==> src/rtl/seq_pkg.sv <==
// Shared types and defaults for the score sequencer: state encoding, field widths,
// and helpers that split a score entry into its {note, dur} fields.
package seq_pkg;

  localparam int SEQ_ADDR_W = 8;
  localparam int SEQ_NOTE_W = 4;
  localparam int SEQ_DUR_W  = 4;

  localparam logic [SEQ_NOTE_W-1:0] REST_CODE = '0;

  typedef enum logic [2:0] {
    ST_IDLE,
    ST_FETCH,
    ST_WAIT,
    ST_PLAY,
    ST_GAP,
    ST_PAUSED,
    ST_DONE
  } seq_state_t;

  function automatic logic [SEQ_NOTE_W-1:0] entry_note(input logic [SEQ_NOTE_W+SEQ_DUR_W-1:0] e);
    return e[SEQ_NOTE_W+SEQ_DUR_W-1 -: SEQ_NOTE_W];
  endfunction

  function automatic logic [SEQ_DUR_W-1:0] entry_dur(input logic [SEQ_NOTE_W+SEQ_DUR_W-1:0] e);
    return e[SEQ_DUR_W-1:0];
  endfunction

endpackage

==> src/rtl/score_sequencer_beat_timer.sv <==
// Beat counter shared by the note and gap phases: clear > load > increment, else hold.
// hit flags the increment that lands the count on the terminal value.
module beat_timer #(
  parameter int W = 4
) (
  input  logic         clk,
  input  logic         rst,
  input  logic         clear,
  input  logic         load,
  input  logic [W-1:0] load_val,
  input  logic         inc,
  input  logic [W-1:0] terminal,
  output logic [W-1:0] count,
  output logic         hit
);

  always_ff @(posedge clk or posedge rst) begin
    if (rst) begin
      count <= '0;
    end else if (clear) begin
      count <= '0;
    end else if (load) begin
      count <= load_val;
    end else if (inc) begin
      count <= count + W'(1);
    end
  end

  assign hit = inc && ((count + W'(1)) == terminal);

endmodule

==> src/rtl/score_sequencer.sv <==
// Melody playback sequencer: walks {note, dur} score entries from a sync ROM, times notes
// and articulation gaps in beat ticks, with start/pause/stop. SEQ_LOOP_EN: loop score forever.
module score_sequencer
  import seq_pkg::*;
#(
  parameter int ADDR_W    = SEQ_ADDR_W,
  parameter int NOTE_W    = SEQ_NOTE_W,
  parameter int DUR_W     = SEQ_DUR_W,
  parameter int GAP_TICKS = 1
) (
  input  logic                    clk100mhz,
  input  logic                    clr,
  input  logic                    start,
  input  logic                    pause,
  input  logic                    stop,
  input  logic                    beat_tick,
  input  logic [ADDR_W-1:0]       score_len,
  output logic                    rom_rd,
  output logic [ADDR_W-1:0]       rom_addr,
  input  logic [NOTE_W+DUR_W-1:0] rom_data,
  output logic [NOTE_W-1:0]       note_out,
  output logic                    note_valid,
  output logic [ADDR_W-1:0]       play_pos,
  output logic                    busy,
  output logic                    done
);

  localparam logic [DUR_W-1:0] GAP_TERM = DUR_W'(GAP_TICKS);

  seq_state_t state, nxt, ret_state;

  logic [ADDR_W-1:0] pos, len_q;
  logic [NOTE_W-1:0] note_q;
  logic [DUR_W-1:0]  dur_q, saved_cnt, count, terminal;
  logic              pend, done_q, nv_q, hit, is_last;
  logic [NOTE_W-1:0] rom_note;
  logic [DUR_W-1:0]  rom_dur;

  logic t_clr, t_load, t_inc;
  logic start_run, begin_play, take_pause, defer_pause, resume;
  logic to_gap, entry_end, advance, wrap, finish;

  assign rom_note = entry_note(rom_data);
  assign rom_dur  = entry_dur(rom_data);
  assign is_last  = (pos == (len_q - ADDR_W'(1)));
  assign terminal = (state == ST_GAP) ? GAP_TERM : dur_q;

  beat_timer #(.W(DUR_W)) u_timer (
    .clk      (clk100mhz),
    .rst      (clr),
    .clear    (t_clr),
    .load     (t_load),
    .load_val (saved_cnt),
    .inc      (t_inc),
    .terminal (terminal),
    .count    (count),
    .hit      (hit)
  );

  always_ff @(posedge clk100mhz or posedge clr) begin
    if (clr) state <= ST_IDLE;
    else     state <= nxt;
  end

  always_comb begin
    nxt         = state;
    t_clr       = 1'b0;
    t_load      = 1'b0;
    t_inc       = 1'b0;
    start_run   = 1'b0;
    begin_play  = 1'b0;
    take_pause  = 1'b0;
    defer_pause = 1'b0;
    resume      = 1'b0;
    to_gap      = 1'b0;
    entry_end   = 1'b0;
    advance     = 1'b0;
    wrap        = 1'b0;
    finish      = 1'b0;
    if (stop) begin
      nxt   = ST_IDLE;
      t_clr = 1'b1;
    end else begin
      case (state)
        ST_IDLE, ST_DONE: begin
          if (start) begin
            if (score_len == '0) begin
              nxt    = ST_DONE;
              finish = 1'b1;
            end else begin
              nxt       = ST_FETCH;
              start_run = 1'b1;
            end
          end
        end
        ST_FETCH: begin
          nxt         = ST_WAIT;
          defer_pause = pause;
        end
        ST_WAIT: begin
          nxt         = ST_PLAY;
          begin_play  = 1'b1;
          defer_pause = pause;
          t_clr       = 1'b1;
        end
        ST_PLAY: begin
          // A pause held over from FETCH/WAIT lands here, on the first PLAY cycle.
          if (pause || pend) begin
            nxt        = ST_PAUSED;
            take_pause = 1'b1;
          end else if (beat_tick) begin
            t_inc = 1'b1;
            if (hit) begin
              if (GAP_TICKS > 0) begin
                nxt    = ST_GAP;
                to_gap = 1'b1;
                t_clr  = 1'b1;
              end else begin
                entry_end = 1'b1;
              end
            end
          end
        end
        ST_GAP: begin
          if (pause) begin
            nxt        = ST_PAUSED;
            take_pause = 1'b1;
          end else if (beat_tick) begin
            t_inc     = 1'b1;
            entry_end = hit;
          end
        end
        ST_PAUSED: begin
          if (pause || start) begin
            nxt    = ret_state;
            resume = 1'b1;
            t_load = 1'b1;
          end
        end
        default: nxt = ST_IDLE;
      endcase
      if (entry_end) begin
        t_clr = 1'b1;
        if (is_last) begin
`ifdef SEQ_LOOP_EN
          nxt  = ST_FETCH;
          wrap = 1'b1;
`else
          nxt    = ST_DONE;
          finish = 1'b1;
`endif
        end else begin
          nxt     = ST_FETCH;
          advance = 1'b1;
        end
      end
    end
  end

  always_comb begin
    busy     = (state != ST_IDLE) && (state != ST_DONE);
    rom_rd   = (state == ST_FETCH);
    rom_addr = rom_rd ? pos : '0;
  end

  always_ff @(posedge clk100mhz or posedge clr) begin
    if (clr) begin
      pos       <= '0;
      len_q     <= '0;
      note_q    <= '0;
      dur_q     <= '0;
      saved_cnt <= '0;
      ret_state <= ST_IDLE;
      pend      <= 1'b0;
      nv_q      <= 1'b0;
      done_q    <= 1'b0;
    end else begin
      done_q <= 1'b0;
      if (stop) begin
        pos    <= '0;
        note_q <= '0;
        nv_q   <= 1'b0;
        pend   <= 1'b0;
      end else begin
        if (start_run) begin
          len_q <= score_len;
          pos   <= '0;
          pend  <= 1'b0;
        end
        if (defer_pause) pend <= 1'b1;
        if (begin_play) begin
          note_q <= rom_note;
          dur_q  <= (rom_dur == '0) ? DUR_W'(1) : rom_dur;
          nv_q   <= (rom_note != REST_CODE);
        end
        if (take_pause) begin
          pend      <= 1'b0;
          ret_state <= state;
          saved_cnt <= count;
          nv_q      <= 1'b0;
        end
        if (resume) nv_q <= (ret_state == ST_PLAY) && (note_q != REST_CODE);
        if (to_gap) nv_q <= 1'b0;
        if (advance) begin
          pos  <= pos + ADDR_W'(1);
          nv_q <= 1'b0;
        end
        if (wrap) begin
          pos    <= '0;
          nv_q   <= 1'b0;
          done_q <= 1'b1;
        end
        if (finish) begin
          done_q <= 1'b1;
          note_q <= '0;
          nv_q   <= 1'b0;
        end
      end
    end
  end

  assign note_out   = note_q;
  assign note_valid = nv_q;
  assign play_pos   = pos;
  assign done       = done_q;

endmodule
==> config.mk <==
export PLATFORM = ihp-sg13g2
export DESIGN_NAME = score_sequencer
export DESIGN_NICKNAME = d
export VERILOG_FILES = /design/src/rtl/seq_pkg.sv /design/src/rtl/score_sequencer_beat_timer.sv /design/src/rtl/score_sequencer.sv
export SDC_FILE = /design/constraint.sdc
export NUM_CORES = 1
export LEC_CHECK = 0
export ABC_AREA = 0
export BUFFER_PORTS_ARGS = -buffer_cell sg13g2_buf_2
export CAP_MARGIN = 20
export CORE_MARGIN = 20
export CORE_UTILIZATION = 30
export CTS_CLUSTER_DIAMETER = 50
export DETAILED_ROUTE_END_ITERATION = 8
export SLEW_MARGIN = 5
export SYNTH_ARGS = -nofsm -noshare
export SYNTH_HDL_FRONTEND = slang
export SYNTH_SLANG_ARGS = --single-unit
==> constraint.sdc <==
create_clock -name clk100mhz -period 1.9 [get_ports clk100mhz]
set_input_delay 0.285 -clock clk100mhz [delete_from_list [all_inputs] [get_ports clk100mhz]]
set_output_delay 0.285 -clock clk100mhz [all_outputs]
set_load 0.01 [all_outputs]
==> results of run 1 <==
-- area by class of cell --
class / count / area [sq um]
fillers: 991 / 9774
multi-input cells: 242 / 2558
flip-flops and latches: 41 / 2009
repair buffers: 67 / 567.9
clock buffers: 9 / 130.6
inverters: 14 / 76.20
clock inverters: 7 / 38.10
-- cell usage after synthesis, drive strengths merged --
library cell	count	area, sq um
or2	10	90.72
or4	2	29.03
a21o	8	101.6
and2	22	199.6
buf	12	105.2
mux2	22	399.2
nand2	24	177.8
a21oi	27	250.4
nor2	18	130.6
nor3	6	61.69
nor4	12	152.4
a221oi	6	87.09
nand3	9	81.65
and3	1	12.70
nand3b	4	50.80
a22oi	7	75.94
nand4	5	54.43
nor2b	9	88.91
dfrbpq	41	2009
xnor2	9	130.6
or3	3	38.10
nand2b	15	136.1
inv	14	76.20
o21ai	23	208.7
-- cell families after synthesis --
family,Yosys count
xor+xnor,9
compound gates,71
mux,22
flops,41
buf+inv,26
simple gates,140
-- placed cells by master (no fill, tap or decap), types with 2 or more instances in the layout --
master / synthesis / final
nor4_2: 2 / 2
buf_2: 6 / 45
nand4_1: 5 / 5
and2_1: 22 / 22
or2_1: 10 / 10
nand2b_1: 15 / 15
a21o_1: 8 / 8
a22oi_1: 7 / 7
nor2b_2: 2 / 2
xnor2_1: 9 / 9
dfrbpq_1: 41 / 41
nor2_1: 18 / 18
nor4_1: 10 / 10
a221oi_1: 6 / 6
a21oi_1: 26 / 26
mux2_1: 22 / 22
nor3_1: 5 / 5
o21ai_1: 23 / 23
nand3_1: 9 / 9
nor2b_1: 7 / 7
inv_1: 14 / 21
nand3b_1: 4 / 4
buf_4: 1 / 9
or4_1: 2 / 2
nand2_1: 23 / 23
buf_1: 5 / 22
or3_1: 3 / 3
-- flip-flops by register name, indices dropped and copies added, names as in the netlist --
signal         flops
dur_q              4
state              3
play_pos           8
ret_state          3
done               1
note_out           4
len_q              8
saved_cnt          4
note_valid         1
u_timer.count      4
pend               1
-- metal layers --
layer | up-vias | track usage
Metal1 | 1261 | -
Metal2 | 1098 | 0.1233
Metal3 | 57 | 0.07805
Metal4 | 0 | 0.0001624
Metal5 | - | 0
-- worst max path at each step --
stage                        to  depth (start not counted)  slack [ps]      from
floorplan           play_pos[5]                          8         570  len_q[1]
global placement    play_pos[5]                          8         210  len_q[0]
detailed placement  play_pos[4]                          8         170  len_q[0]
CTS                 play_pos[1]                          8         150  len_q[0]
global route        play_pos[2]                          8          20  len_q[1]
finish              play_pos[1]                          8         160  len_q[1]
-- worst reg2reg max path, stage delays in order, from the launching register on --
cell and delay [ps]:
dfrbpq_1 250, or4_1 260, nor4_1 150, a221oi_1 80, nand3b_1 200, o21ai_1 250
buf_1 250, a21oi_1 70, a21o_1 120
-- report_power, final --
group          switching, W  total (W)  internal, W
Clock              0.000210   0.000396     0.000185
Sequential         0.000164    0.00162      0.00146
Combinational      0.000438   0.000858     0.000420
-- per-stage QoR --
stage,util,worst slack [ps],hold slack (ps)
2_1_floorplan,-,569.4,280.2
3_3_place_gp,0.3439,206.3,297.5
3_5_place_dp,0.3439,168.2,293.6
4_1_cts,0.3550,153.4,203.6
5_1_grt,0.3550,21.09,190.8
6_report,0.3550,155.9,209.3
==> summary.md, run 1 <==
| Metric | Value |
|---|---|
| Iteration count of the initial detailed-routing pass | 4 |
| Source of the worst hold timing path | stop |
| DRT Metal2 WL | 5053 um |
| Proportion of layout cells with a drive suffix above 1 | 0.1605 |
| Post-CTS Repair Setup Buffers | 0 |
| Number of clock buffers inserted by TritonCTS | 9 |
| Initial cell density of the core | 0.3133 |
| Number of instances in the placed design | 364 |
| Number of synthesized register bits | 41 |
| Pin slew with the least headroom to its limit | about 440 ps |
| Classification of the worst-slack hold path | input port to flop |
| Number of buffers inserted by port buffering | 45 |
| Stage delay of the slowest cell on the critical path | 260 ps |
| Status | completed |
| Final number of hold-violating endpoints | 0 |
| DP Area | between 5000 and 6000 sq um |
| Worst clock skew | 9.785 ps |
| Floorplan die height | between 150 and 200 um |
| Cell Chain, Critical Path | or4_1 > nor4_1 > a221oi_1 > nand3b_1 > o21ai_1 > buf_1 > a21oi_1 > a21o_1 |
| Synthesis-to-finish area growth | 13.30% |
| Path depth of the worst reg2reg path | 8 |
| Fin. max-slew vios | 0 |
| Area fraction in compound gates after synthesis | 0.1524 |
| Endpoints failing setup | 0 |
| Unique masters post-synth | 31 |
| H-Tree Depth | 3 |
| Synthesis Warnings | 1 |
| Critical path required time | 2020 ps |
| Post-route DRC | 0 |
| Post-route fraction of the period consumed by the critical path | 0.9179 |
| Antenna violations before repair | 0 |
| Fraction of synthesized cell area in xor and xnor cells | 0.02751 |
| Final Instance Area | 5380 sq um |
| Clock-pin slew on the worst setup and hold paths | 50 ps |
| Worst setup path class | flop to flop |
| Routed length on Metal4 | roughly 360 um |
| Setup slack of the worst register-to-register path | 160 ps |
| DIE WIDTH | ~170 um |
| Standard cell core area | roughly 15,000 sq um |
| Min Tclk post-route | 1744 ps |
| Maximum vdd ir drop | 15.09 mV |
| Reg-to-Reg End | play_pos[1] |
| Cts-stage hold buffer count | 0 |
| Post_cts resized | 0 |
| Vias/cell | 6.358 |
| Fraction of synthesized area in multiplexers | 0.08407 |
| CP Capture Type | flop |
| Placer's final routability congestion estimate | 0.5432 |
| Pins over their fanout limit | 0 |
| Clock tree root buffer cell | buf_4 |
| RSZ-0062 raised after global routing | no |
| Highest metal layer with signal wires | Metal4 |
| Crit path arrival time | ~1900 ps |
| Cell leakage power | about 630 nW |
| Simple-gate share of the synthesized area | 0.2748 |
| Vias in the first global route | 2,441 |
| Clock sink total | slightly above 40 |
| Antenna Violating Nets Remaining | 0 |
| Wire length of the first global-routing pass | 15,500 um |
| Avg Synthesized Cell Area | 15.37 sq um |
| Critical path's slowest cell | or4_1 |
| Antenna Diode Count | 0 |
| Global-route usage over all layers | 0.04907 |
| Total power of the final layout | 0.002873 W |
| Maximum achievable frequency | 573.4 MHz |
| Kind of start point of the critical path | flop |
| Largest fanout on the critical path | 8 |
| Detail-routed net length per standard cell | around 26 um |
| DPL Wire Length | approximately 8000 um |
| Max clock buf depth | 2 |
| Clock Latency Late Sink | 240 ps |
| Total power per unit cell area | 534.0 nW/um^2 |
| Sequential share of the synthesized area | 0.4230 |
| Area of the die | 27,490 sq um |
| Min-Delay Path Depth | 2 |
| Post-Syn Instances | 309 |
| Post-Synthesis Cell Area | between 4000 and 5000 sq um |
| Endpoint, Worst Hold | state[2] |
| Net Count, Synth | 331 |
| Violation count after the first detailed-routing iteration | approximately 180 |
| Number of nets in the layout | 397 |
| Non-Filler Instances | 380 |
| Metal3 WL post-DR | 4560 um |
| Routed wire length | 9976 um |
| Aggregate global routing overflow | 0 |
| Largest net degree at the start of global routing | 9 |
| Vias after detailed routing | 2,416 |
| I/O pin total | between 40 and 50 |
| # Max-Cap Violations | 0 |
| Summed negative setup slack over all endpoints | 0 ps |
| Top delay family on crit path | simple AND/OR/NAND/NOR gates |
| TritonCTS clock tree | done |
| R2r startpoint | len_q[1] |
| Slew margin rel. | 0.8253 |
| Total number of tap cells | 0 |
| FP Rows | 32 |
| Number of buffer and inverter stages on the critical path | 1 |
| Combinational family with the most area after synthesis | simple AND/OR/NAND/NOR gates |
Power figures use the tool's default switching activity.
==> inputs of run 2 (changes only) <==
--- a/config.mk
+++ b/config.mk
@@ -15,4 +15,5 @@
 export SLEW_MARGIN = 5
 export SYNTH_ARGS = -nofsm -noshare
 export SYNTH_HDL_FRONTEND = slang
+export SYNTH_HIERARCHICAL = 1
 export SYNTH_SLANG_ARGS = --single-unit
==> run 2 against run 1 <==
  * Largest power group unchanged
  * Clock skew shrank 0.92 ps
  * Utilization grew 0.43 points
  * Global-route usage grew 0.059 points
  * Power shrank 4.3%
  * Via count grew 1.6%
  * Cell area grew 0.44%
  * Critical path depth grew 6
  * Die area shrank 1.3%
  * Highest routed layer unchanged
  * Critical path type unchanged
  * Sequential power shrank 3%
  * Non-clock buffer count grew 7
  * Sequential share of layout area shrank 0.16 points
  * Synthesized area shrank 1.8%
==> summary.md, run 2 <==
| Metric | Value |
|---|---|
| Highest metal layer with signal wires | Metal4 (unchanged) |
| Total stage count of the critical path | 14 (was 8) |
| Placer's final routability congestion estimate | 0.4591 (was 0.5432) |
| Main flop type after synthesis | dfrbpq_1 (unchanged) |
| FP Rows | 32 (unchanged) |
| Detail-routed net length per standard cell | 25.34 um (was 26.25 um) |
| Post-Syn Instances | 309 (unchanged) |
| H-Tree Depth | 3 (unchanged) |
| I/O pin total | 46 (unchanged) |
| Number of buffers inserted by port buffering | 45 (unchanged) |
| Proportion of layout cells with a drive suffix above 1 | 0.1766 (was 0.1605) |
| Clock Latency Late Sink | 230 ps (was 240 ps) |
| Maximum achievable frequency | 569.7 MHz (was 573.4 MHz) |
| DIE WIDTH | 164.7 um (was 165.8 um) |
| CP Capture Type | flop (unchanged) |
| Clock sink total | 41 (unchanged) |
| DPL Wire Length | 7843 um (was 8024 um) |
| Path depth of the worst reg2reg path | 14 (was 8) |
| Routed length on Metal4 | 246 um (was 362 um) |
| Clock tree root buffer cell | buf_4 (unchanged) |
| Most area-hungry cell type in the Yosys netlist | dfrbpq_1 (unchanged) |
| Post-CTS Repair Setup Buffers | 0 (unchanged) |
| Vias in the first global route | 2,469 (was 2,441) |
| Cell leakage power | 622.0 nW (was 630.4 nW) |
| Maximum vdd ir drop | 7.633 mV (was 15.09 mV) |
| Cell Chain, Critical Path | nor2b_2 > nand2_2 > buf_1 > and2_1 > nand2b_1 > mux2_1 > o21ai_1 > and3_1 > nand2_2 > nor2_2 > nand2_2 > buf_1 > a21o_1 > a221oi_1 (was or4_1 > nor4_1 > a221oi_1 > nand3b_1 > o21ai_1 > buf_1 > a21oi_1 > a21o_1) |
| Pins over their fanout limit | 0 (unchanged) |
| Post-Synthesis Cell Area | 4665 sq um (was 4748 sq um) |
| Commonest cells in the synthesized netlist | 41 x dfrbpq_1, 36 x o21ai_1, 30 x nand2_1, 20 x nor2_1 (was 41 x dfrbpq_1, 26 x a21oi_1, 23 x nand2_1, 23 x o21ai_1) |
| Pin slew with the least headroom to its limit | 454.1 ps (was 438.1 ps) |
| Antenna Violating Nets Remaining | 0 (unchanged) |
| Total power of the final layout | 0.002750 W (was 0.002873 W) |
| Commonest non-fill, non-tap cell in the layout | buf_2 (unchanged) |
| Number of buffer and inverter stages on the critical path | 2 (was 1) |
| Wire length of the first global-routing pass | 15,430 um (was 15,500 um) |
| Post-route DRC | 0 (unchanged) |
| Antenna violations before repair | 0 (unchanged) |
| Largest net degree at the start of global routing | 9 (unchanged) |
| Stage delay of the slowest cell on the critical path | 180 ps (was 260 ps) |
| Floorplan die height | 164.7 um (was 165.8 um) |
| Min-Delay Path Depth | 3 (was 2) |
| R2r startpoint | state[2] (was len_q[1]) |
| Number of instances in the placed design | 369 (was 364) |
| Total number of tap cells | 0 (unchanged) |
| Sequential share of the synthesized area | 0.4306 (was 0.4230) |
| Final Instance Area | 5403 sq um (was 5380 sq um) |
| Vias after detailed routing | 2,455 (was 2,416) |
| Kind of start point of the critical path | flop (unchanged) |
| Avg Synthesized Cell Area | 15.10 sq um (was 15.37 sq um) |
| Initial cell density of the core | 0.3102 (was 0.3133) |
| Number of nets in the layout | 402 (was 397) |
| Worst setup path startpoint | state[2] (was len_q[1]) |
| Critical path's slowest cell | dfrbpq_1 (was or4_1) |
| Routed wire length | 9755 um (was 9976 um) |
| Antenna Diode Count | 0 (unchanged) |
| Cell mode on critical path | nand2_2 |
| Clock-pin slew on the worst setup and hold paths | 50 ps (about the same) |
| Standard cell core area | 15,040 sq um (was 15,150 sq um) |
| Summed negative setup slack over all endpoints | 0 ps (unchanged) |
| Cts-stage hold buffer count | 0 (unchanged) |
| Non-Filler Instances | 385 (was 380) |
| Vias/cell | 6.377 (was 6.358) |
| Crit path arrival time | 1830 ps (was 1860 ps) |
| DP Area | 5173 sq um (was 5211 sq um) |
| TritonCTS clock tree | done (unchanged) |
| Largest fanout on the critical path | 3 (was 8) |
| Number of synthesized register bits | 41 (unchanged) |
| Total power per unit cell area | 509.0 nW/um^2 (was 534.0 nW/um^2) |
| # Max-Cap Violations | 0 (unchanged) |
| Classification of the worst-slack hold path | input port to flop (unchanged) |
| Most frequent cells in the layout | 46 x buf_2, 41 x dfrbpq_1, 36 x o21ai_1 (was 45 x buf_2, 41 x dfrbpq_1, 26 x a21oi_1) |
| Source of the worst hold timing path | score_len[1] (was stop) |
| Cell types with the largest area share after synthesis | dfrbpq_1 43%, o21ai_1 7.0%, mux2_1 6.6% (was dfrbpq_1 42%, mux2_1 8.4%, a21oi_1 5.0%) |
| Post-synth top area share | 0.4306 (was 0.4230) |
| Iteration count of the initial detailed-routing pass | 4 (unchanged) |
| Worst setup path class | flop to flop (unchanged) |
| Synthesis Warnings | 4 (was 1) |
| Unique masters post-synth | 29 (was 31) |
| Status | completed (unchanged) |
| Metal3 WL post-DR | 4227 um (was 4560 um) |
| Aggregate global routing overflow | 0 (unchanged) |
| Leading cell type by number of instances after synthesis | dfrbpq_1 (unchanged) |
| Worst clock skew | 8.862 ps (was 9.785 ps) |
| Critical path required time | 1970 ps (was 2020 ps) |
| Fin. max-slew vios | 0 (unchanged) |
| Synthesis-to-finish area growth | 15.83% (was 13.30%) |
| Min Tclk post-route | 1755 ps (was 1744 ps) |
| Violation count after the first detailed-routing iteration | 106 (was 176) |
| DRT Metal2 WL | 5282 um (was 5053 um) |
| Net Count, Synth | 331 (unchanged) |
| Final number of hold-violating endpoints | 0 (unchanged) |
| Post-route fraction of the period consumed by the critical path | 0.9238 (was 0.9179) |
| Top delay family on crit path | simple AND/OR/NAND/NOR gates (unchanged) |
| Max clock buf depth | 2 (unchanged) |
| Slew margin rel. | 0.8189 (was 0.8253) |
| Area of the die | 27,120 sq um (was 27,490 sq um) |
| Endpoints failing setup | 0 (unchanged) |
| Number of clock buffers inserted by TritonCTS | 9 (unchanged) |
| Global-route usage over all layers | 0.04966 (was 0.04907) |
[run 2: cell count changes in the layout (fill, tap and decap cells not counted), moves of 5 or more]
cell	previous run	this run
a21o_1	8	3
a21oi_1	26	8
a22oi_1	7	2
and4_1	0	7
buf_1	22	27
inv_1	21	26
mux2_1	22	17
nor3_1	5	12
o21ai_1	23	36
or2_1	10	5
[run 2: stage by stage]
step / utilization / worst slack (ps) / hold WS [ps]
global placement: 0.3440 / 87.20 / 291.1
detailed placement: 0.3440 / 4.277 / 290.6
finish: 0.3593 / 144.8 / 224.5
global route: 0.3593 / -6.906 / 217.2
CTS: 0.3559 / 3.162 / 214.7
floorplan: - / 45.51 / 275.6
[run 2: final cells by class]
cell class	instances	area [sq um]
clock inverters	7	38.10
inverters	19	103.4
flip-flops and latches	41	2009
multi-input cells	235	2495
clock buffers	9	130.6
repair buffers	74	627.8
fillers	975	9634
[run 2: where the power goes]
part / switching (W) / internal [W]
Combinational: 0.000421 / 0.000376
Sequential: 0.000120 / 0.00145
Clock: 0.000200 / 0.000185
[run 2: path summary, 6_finish.rpt]
path                                         end  slack, ps
worst max-delay path                    state[1]        140
worst min-delay path                    len_q[1]        220
worst max register to register          state[1]        140
worst min register to register          dur_q[0]        300
max in group asynchronous               len_q[3]       1040
min in group asynchronous       u_timer/count[3]        340
[run 2: what timing repair did]
item                                    in CTS  in global routing
endpoints found under the hold margin        0                  0
gates cloned                                 0                  0
resized for setup                            1                 11
pin swaps                                    0                  2
endpoints found under the setup margin       1                 19
[run 2: kinds of logic after synthesis]
family / share of synthesized area
flops: 0.4306
mux: 0.06612
buf+inv: 0.04706
xor+xnor: 0.03734
simple gates: 0.2929
compound gates: 0.1260
[run 2: worst register-to-register path: stages, from the launching register on]
cell,delay [ps]
dfrbpq_1,180
nor2b_2,120
nand2_2,70
buf_1,90
and2_1,90
nand2b_1,100
mux2_1,130
o21ai_1,90
and3_1,160
nand2_2,70
nor2_2,70
nand2_2,70
buf_1,110
a21o_1,120
a221oi_1,140
[run 2: metal layers]
metal / global-route usage / up-vias
Metal5: 0 / -
Metal4: 0 / 0
Metal3: 0.07407 / 60
Metal2: 0.1312 / 1127
Metal1: - / 1268
